$ cat config.mk
export PLATFORM = asap7
export DESIGN_NAME = seq_control
export DESIGN_NICKNAME = d
export VERILOG_FILES = /design/src/rtl/seq_control.sv
export SDC_FILE = /design/constraint.sdc
export NUM_CORES = 1
export LEC_CHECK = 0
export BUFFER_PORTS_ARGS = -buffer_cell BUFx2_ASAP7_75t_R
export CORE_MARGIN = 1.5
export CORE_UTILIZATION = 50
export CORNER = TC
export CTS_CLUSTER_DIAMETER = 10
export DETAILED_ROUTE_END_ITERATION = 7
export PLACE_DENSITY_LB_ADDON = 0.2
export SLEW_MARGIN = 5
export SYNTH_ARGS = -nofsm -noshare
export SYNTH_HDL_FRONTEND = slang
export SYNTH_SLANG_ARGS = --single-unit
$ cat constraint.sdc
# times in ps, capacitances in fF
create_clock -name clk -period 342 [get_ports clk]
set_input_delay 85.5 -clock clk [delete_from_list [all_inputs] [get_ports clk]]
set_output_delay 85.5 -clock clk [all_outputs]
set_load 2 [all_outputs]
$ cat src/rtl/seq_control.sv
// rtl/seq_control.sv - multi-cycle instruction sequencer for a 16-bit datapath
// Three-process FSM driving memory handshake, datapath enables and a retired-instruction counter.
`timescale 1ns/1ps
module seq_control #(
  parameter int SKIP_MEM = 1,
  parameter int CNT_W    = 16
) (
  input  logic             clk,
  input  logic             rst,
  input  logic [15:0]      instruction,
  input  logic             S,
  input  logic             Z,
  input  logic             C,
  input  logic             V,
  input  logic             mem_ack,
  output logic             mem_req,
  output logic             mem_w,
  output logic             addr_sel,
  output logic             ir_e,
  output logic             pc_e,
  output logic             pc_sel,
  output logic             ar_e,
  output logic             br_e,
  output logic             alu_e,
  output logic             dr_e,
  output logic             mdr_e,
  output logic             flag_e,
  output logic             reg_w,
  output logic [1:0]       wb_sel,
  output logic             out_e,
  output logic [3:0]       alu_op,
  output logic [2:0]       phase,
  output logic             halted,
  output logic [CNT_W-1:0] instret
);

  typedef enum logic [2:0] {
    IDLE   = 3'd0,
    FETCH  = 3'd1,
    DECODE = 3'd2,
    EXEC   = 3'd3,
    MEM    = 3'd4,
    WB     = 3'd5,
    HALT   = 3'd6
  } state_t;

  state_t           state_q, state_d;
  logic [CNT_W-1:0] instret_q, instret_d;

  logic [1:0] op;
  logic [2:0] ra, rb;
  logic [3:0] op3;
  logic       is_alu, is_ld, is_st, is_li, is_b, is_bcc, is_nop, is_hlt, is_mem;
  logic       alu_writes, writes_reg, cond_ok, taken;
  logic       unused_bits;

  assign op  = instruction[15:14];
  assign ra  = instruction[13:11];
  assign rb  = instruction[10:8];
  assign op3 = instruction[7:4];

  // Carry and the low immediate bits only matter to the datapath.
  assign unused_bits = ^{C, instruction[3:0]};

  always_comb begin
    is_alu = (op == 2'b11);
    is_ld  = (op == 2'b00);
    is_st  = (op == 2'b01);
    is_li  = (op == 2'b10) && (ra == 3'b000);
    is_b   = (op == 2'b10) && (ra == 3'b100);
    is_bcc = (op == 2'b10) && (ra == 3'b111) && !rb[2];
    is_nop = !(is_alu || is_ld || is_st || is_li || is_b || is_bcc);
    is_hlt = is_alu && (op3 == 4'hF);
    is_mem = is_ld || is_st;
  end

  always_comb begin
    alu_writes = 1'b0;
    case (op3)
      4'd0, 4'd1, 4'd2, 4'd3, 4'd4, 4'd6,
      4'd8, 4'd9, 4'd10, 4'd11, 4'd12: alu_writes = 1'b1;
      default:                         alu_writes = 1'b0;
    endcase
    writes_reg = (is_alu && alu_writes) || is_ld || is_li;
  end

  always_comb begin
    cond_ok = 1'b0;
    case (rb[1:0])
      2'd0:    cond_ok = Z;
      2'd1:    cond_ok = S ^ V;
      2'd2:    cond_ok = Z | (S ^ V);
      default: cond_ok = ~Z;
    endcase
    taken = is_b || (is_bcc && cond_ok);
  end

  always_ff @(posedge clk or posedge rst) begin
    if (rst) begin
      state_q   <= IDLE;
      instret_q <= '0;
    end else begin
      state_q   <= state_d;
      instret_q <= instret_d;
    end
  end

  always_comb begin
    state_d = state_q;
    case (state_q)
      IDLE:    state_d = FETCH;
      FETCH:   state_d = mem_ack ? DECODE : FETCH;
      DECODE:  state_d = is_hlt ? HALT : EXEC;
      EXEC:    state_d = (is_mem || (SKIP_MEM == 0)) ? MEM : WB;
      MEM:     state_d = (!is_mem || mem_ack) ? WB : MEM;
      WB:      state_d = FETCH;
      HALT:    state_d = HALT;
      default: state_d = IDLE;
    endcase
  end

  // HLT retires on its way into HALT since it never reaches WB.
  always_comb begin
    instret_d = instret_q;
    if ((state_q == WB) || ((state_q == DECODE) && is_hlt))
      instret_d = instret_q + CNT_W'(1);
  end

  always_comb begin
    mem_req  = 1'b0;
    mem_w    = 1'b0;
    addr_sel = 1'b0;
    ir_e     = 1'b0;
    pc_e     = 1'b0;
    pc_sel   = 1'b0;
    ar_e     = 1'b0;
    br_e     = 1'b0;
    alu_e    = 1'b0;
    dr_e     = 1'b0;
    mdr_e    = 1'b0;
    flag_e   = 1'b0;
    reg_w    = 1'b0;
    wb_sel   = 2'd0;
    out_e    = 1'b0;
    alu_op   = 4'd0;
    halted   = 1'b0;
    case (state_q)
      FETCH: begin
        mem_req = 1'b1;
        ir_e    = mem_ack;
        pc_e    = mem_ack;
      end
      DECODE: begin
        ar_e = 1'b1;
        br_e = 1'b1;
      end
      EXEC: begin
        alu_e  = !is_nop;
        dr_e   = !is_nop;
        flag_e = is_alu && (op3 <= 4'd11);
        alu_op = is_alu ? op3 : 4'd0;
      end
      MEM: begin
        // Non-memory classes pass through MEM silently when SKIP_MEM=0.
        if (is_mem) begin
          mem_req  = 1'b1;
          addr_sel = 1'b1;
          mem_w    = is_st;
          mdr_e    = is_ld && mem_ack;
        end
      end
      WB: begin
        reg_w  = writes_reg;
        out_e  = is_alu && (op3 == 4'd13);
        pc_e   = taken;
        pc_sel = taken;
        if (is_ld)
          wb_sel = 2'd1;
        else if (is_li)
          wb_sel = 2'd2;
        else if (is_alu && (op3 == 4'd12))
          wb_sel = 2'd3;
        else
          wb_sel = 2'd0;
      end
      HALT:    halted = 1'b1;
      default: ;
    endcase
  end

  assign phase   = state_q;
  assign instret = instret_q;

endmodule

==> results by group <==
Clocking
  – CTS H-tree depth: 1
  – CTS Buffer Depth: 2
  – CTS buffer count: 3
  – Root buffer cell: BUFx2
  – Clock latency at the later pin of the worst-skew pair: 46 ps
  – CTS sink cnt: 19
  – Hold buffers post-CTS: 0
  – Clock slew at reported path FFs: 33 ps
  – CTS tree: done

Critical path
  – Worst EP arrival: 258 ps
  – Worst path required time: 257 ps
  – Worst Setup Path Type: flop to output pin
  – Critical path endpoint category: output pin
  – CP startpoint kind: flop
  – CP Max Fanout: 5

Layout
  – Final core occ: 0.7512
  – Design Area, Final: roughly 28 µm²
  – Layout area overhead: 40.95%
  – Share of layout cells above drive strength 1: 0.5021
  – Ant. Diodes: 0
  – Nets: between 200 and 300

Detailed routing
  – M4 WL: roughly 60 µm
  – M2 wire length: ~140 µm
  – Via count: approximately 1700
  – DRT Pass-1 Iters: 2
  – M3 WL: roughly 230 µm
  – Vias per cell: 6.141
  – Initial DRC Count: 20
  – DRC: 0
  – Final WL: roughly 460 µm
  – WL per Instance: 1.618 µm
  – Post-route ant nets: 0

GRT
  – Largest net degree at the start of global routing: 20
  – Gr ovfl total: 0
  – GRT Total Usage: 0.06440
  – First-pass GRT wire length: about 740 µm
  – Vias in the first global route: between 1500 and 2000

Logic synthesis
  – Simple-gate share of the synthesized area: 0.2647
  – Adder-Cell Fraction of Synth Area: 0
  – Main combinational cell family by area after synthesis: simple AND/OR/NAND/NOR gates
  – Syn avg cell area: 0.1313 µm²
  – Gate Count Post-Synth: about 150
  – Synth async-reset ratio: 1.000
  – Seq/Total Area, Yosys: 0.3632
  – #FFs+latches synth: 19
  – Synth warn: 1
  – Compound-cell area share of the yosys netlist: 0.1397
  – Mapped cell area: between 15 and 20 µm²
  – Ys flop type: DFFASRHQNx1
  – Synth unique cells: 35
  – XOR/XNOR Fraction of Synth Area: 0.1265

Floorplan
  – Chip height: slightly above 9 µm
  – Placeable Area: 37.21 µm²
  – Initial Util: 0.5329
  – Die width: 9.297 µm
  – Rows: 22
  – Ports: 63
  – Full die area: about 86 µm²

STA
  – Pins Over Slew Limit: 0
  – RSZ-0062 raised after global routing: yes
  – Slew headroom: 0.5134
  – Hold violation total from the final report: 0
  – Final Critical Period: 343.3 ps
  – Setup Skew: around 4.1 ps
  – Hold slack final: 65.11 ps
  – Final WS setup: -1.314 ps
  – Final worst path period share: 1.004
  – Final setup vio count: 1
  – Tightest Pin Transition: between 150 and 200 ps
  – Fmax: a little under 3 GHz

Status
  – Failing checks: setup timing
  – Outcome: finished with violations

Placed design
  – IO Port Bufs: 57
  – Area after DPL: between 20 and 30 µm²
  – GP Congestion: ~0.54
  – Hpwl dp: 374 µm

Pwr
  – Cell Pwr Density: between 9000 and 10000 nW/µm²
  – Max IR drop VDD: 3.253 mV
  – Total Power: 0.2786 mW
  – Static leakage: ~25 nW

Job
  – Max-cap viol count: 0

Hold path
  – Min-delay worst type: flop to flop
==> power by group <==
part / internal, mW / switching, mW
Clock: 0.0213 / 0.0204
Combinational: 0.0801 / 0.0774
Sequential: 0.0670 / 0.0124
Total: 0.168 / 0.110
==> layout make-up <==
| class | instances | area, µm² |
|---|---|---|
| repair buffers | 74 | 5.949 |
| multi-input cells | 95 | 10.94 |
| tie cells | 19 | 0.8311 |
| fillers | 196 | 9.258 |
| clock buffers | 4 | 0.4228 |
| well taps | 44 | 1.283 |
| flip-flops and latches | 19 | 7.203 |
| inverters | 28 | 1.327 |
==> cell usage in the layout (no fill, tap or decap), drive strengths merged, types with 4 or more instances in the layout <==
cell type	Yosys	final
AND2	11	11
AND3	9	9
AO21	11	11
BUF	8	78
DFFASRHQN	19	19
INV	28	28
NAND2	4	4
NOR2	6	6
OA21	4	4
OR3	8	8
OR4	4	4
TIEHI	1	19
XNOR2	14	14
==> worst paths after layout <==
| kind | start | endpoint | slack (ps) | cells after the start |
|---|---|---|---|---|
| max | phase[0] | pc_e | -1 | 6 |
| min | instret[15] | instret[15] | 65 | 2 |
| max reg2reg | phase[0] | instret[6] | 24 | 8 |
| min reg2reg | instret[15] | instret[15] | 65 | 2 |
| max in group asynchronous | rst | instret[1] | 242 | 2 |
| min in group asynchronous | rst | instret[8] | 70 | 2 |
==> layer usage <==
metal	vias up	part of all wire	GRT usage
M1	647	-	-
M5	0	0.048	0.01785
M7	-	0	0
M6	0	0	0
M2	924	0.31	0.1205
M3	129	0.50	0.1321
M4	38	0.13	0.04378
==> synth_stat cells (2+ instances only) <==
cell type,n,share of area
INVx1,25,0.055
DFFASRHQNx1,19,0.36
AND2x2,11,0.049
AO21x1,11,0.049
AND3x1,8,0.035
OR3x1,7,0.031
XNOR2x1,7,0.062
XNOR2x2,7,0.057
NOR2x1,6,0.026
BUFx2,4,0.015
NAND2x1,4,0.018
OA21x2,4,0.021
AND5x1,3,0.018
AOI21x1,3,0.018
OA211x2,3,0.018
OR4x1,3,0.015
AND4x1,2,0.010
BUFx3,2,0.0088
BUFx6f,2,0.015
INVx2,2,0.0059
OAI21x1,2,0.012
OR2x2,2,0.0088
OR5x1,2,0.012
==> per-stage QoR <==
| stage | TNS [ps] | worst slack [ps] | std cells |
|---|---|---|---|
| finish | -1.314 | -1.314 | 283 |
| global route | -11.93 | -11.41 | 283 |
| CTS | -5.272 | -5.272 | 277 |
| detailed placement | -7.978 | -5.491 | 271 |
| global placement | -5.329 | -4.114 | 271 |
| floorplan | 0 | 27.82 | 169 |
==> what timing repair did <==
action / CTS / global route
setup buffers: 2 / 6
resized for setup: 12 / 7
pin swaps: 8 / 5
hold endpoints to repair: 0 / 0
setup endpoints to repair: 7 / 9
==> worst max-delay path: stages, from the launching register on <==
cell and delay [ps]:
DFFASRHQNx1 77, BUFx3 32, OR3x1 35, NOR2x1 13
AO21x1 19, AO21x1 15, BUFx3 19
==> flip-flops by register name (all words and copies together) (netlist names) <==
name / count
instret: 16
phase: 3
==> kinds of logic after synthesis <==
| kind of cell | Yosys count |
|---|---|
| other | 1 |
| buffers and inverters | 36 |
| AO/OA/AOI/OAI | 26 |
| flip-flops | 19 |
| AND/OR/NAND/NOR | 54 |
| XOR/XNOR | 15 |
(Power assumes the default switching activity.)
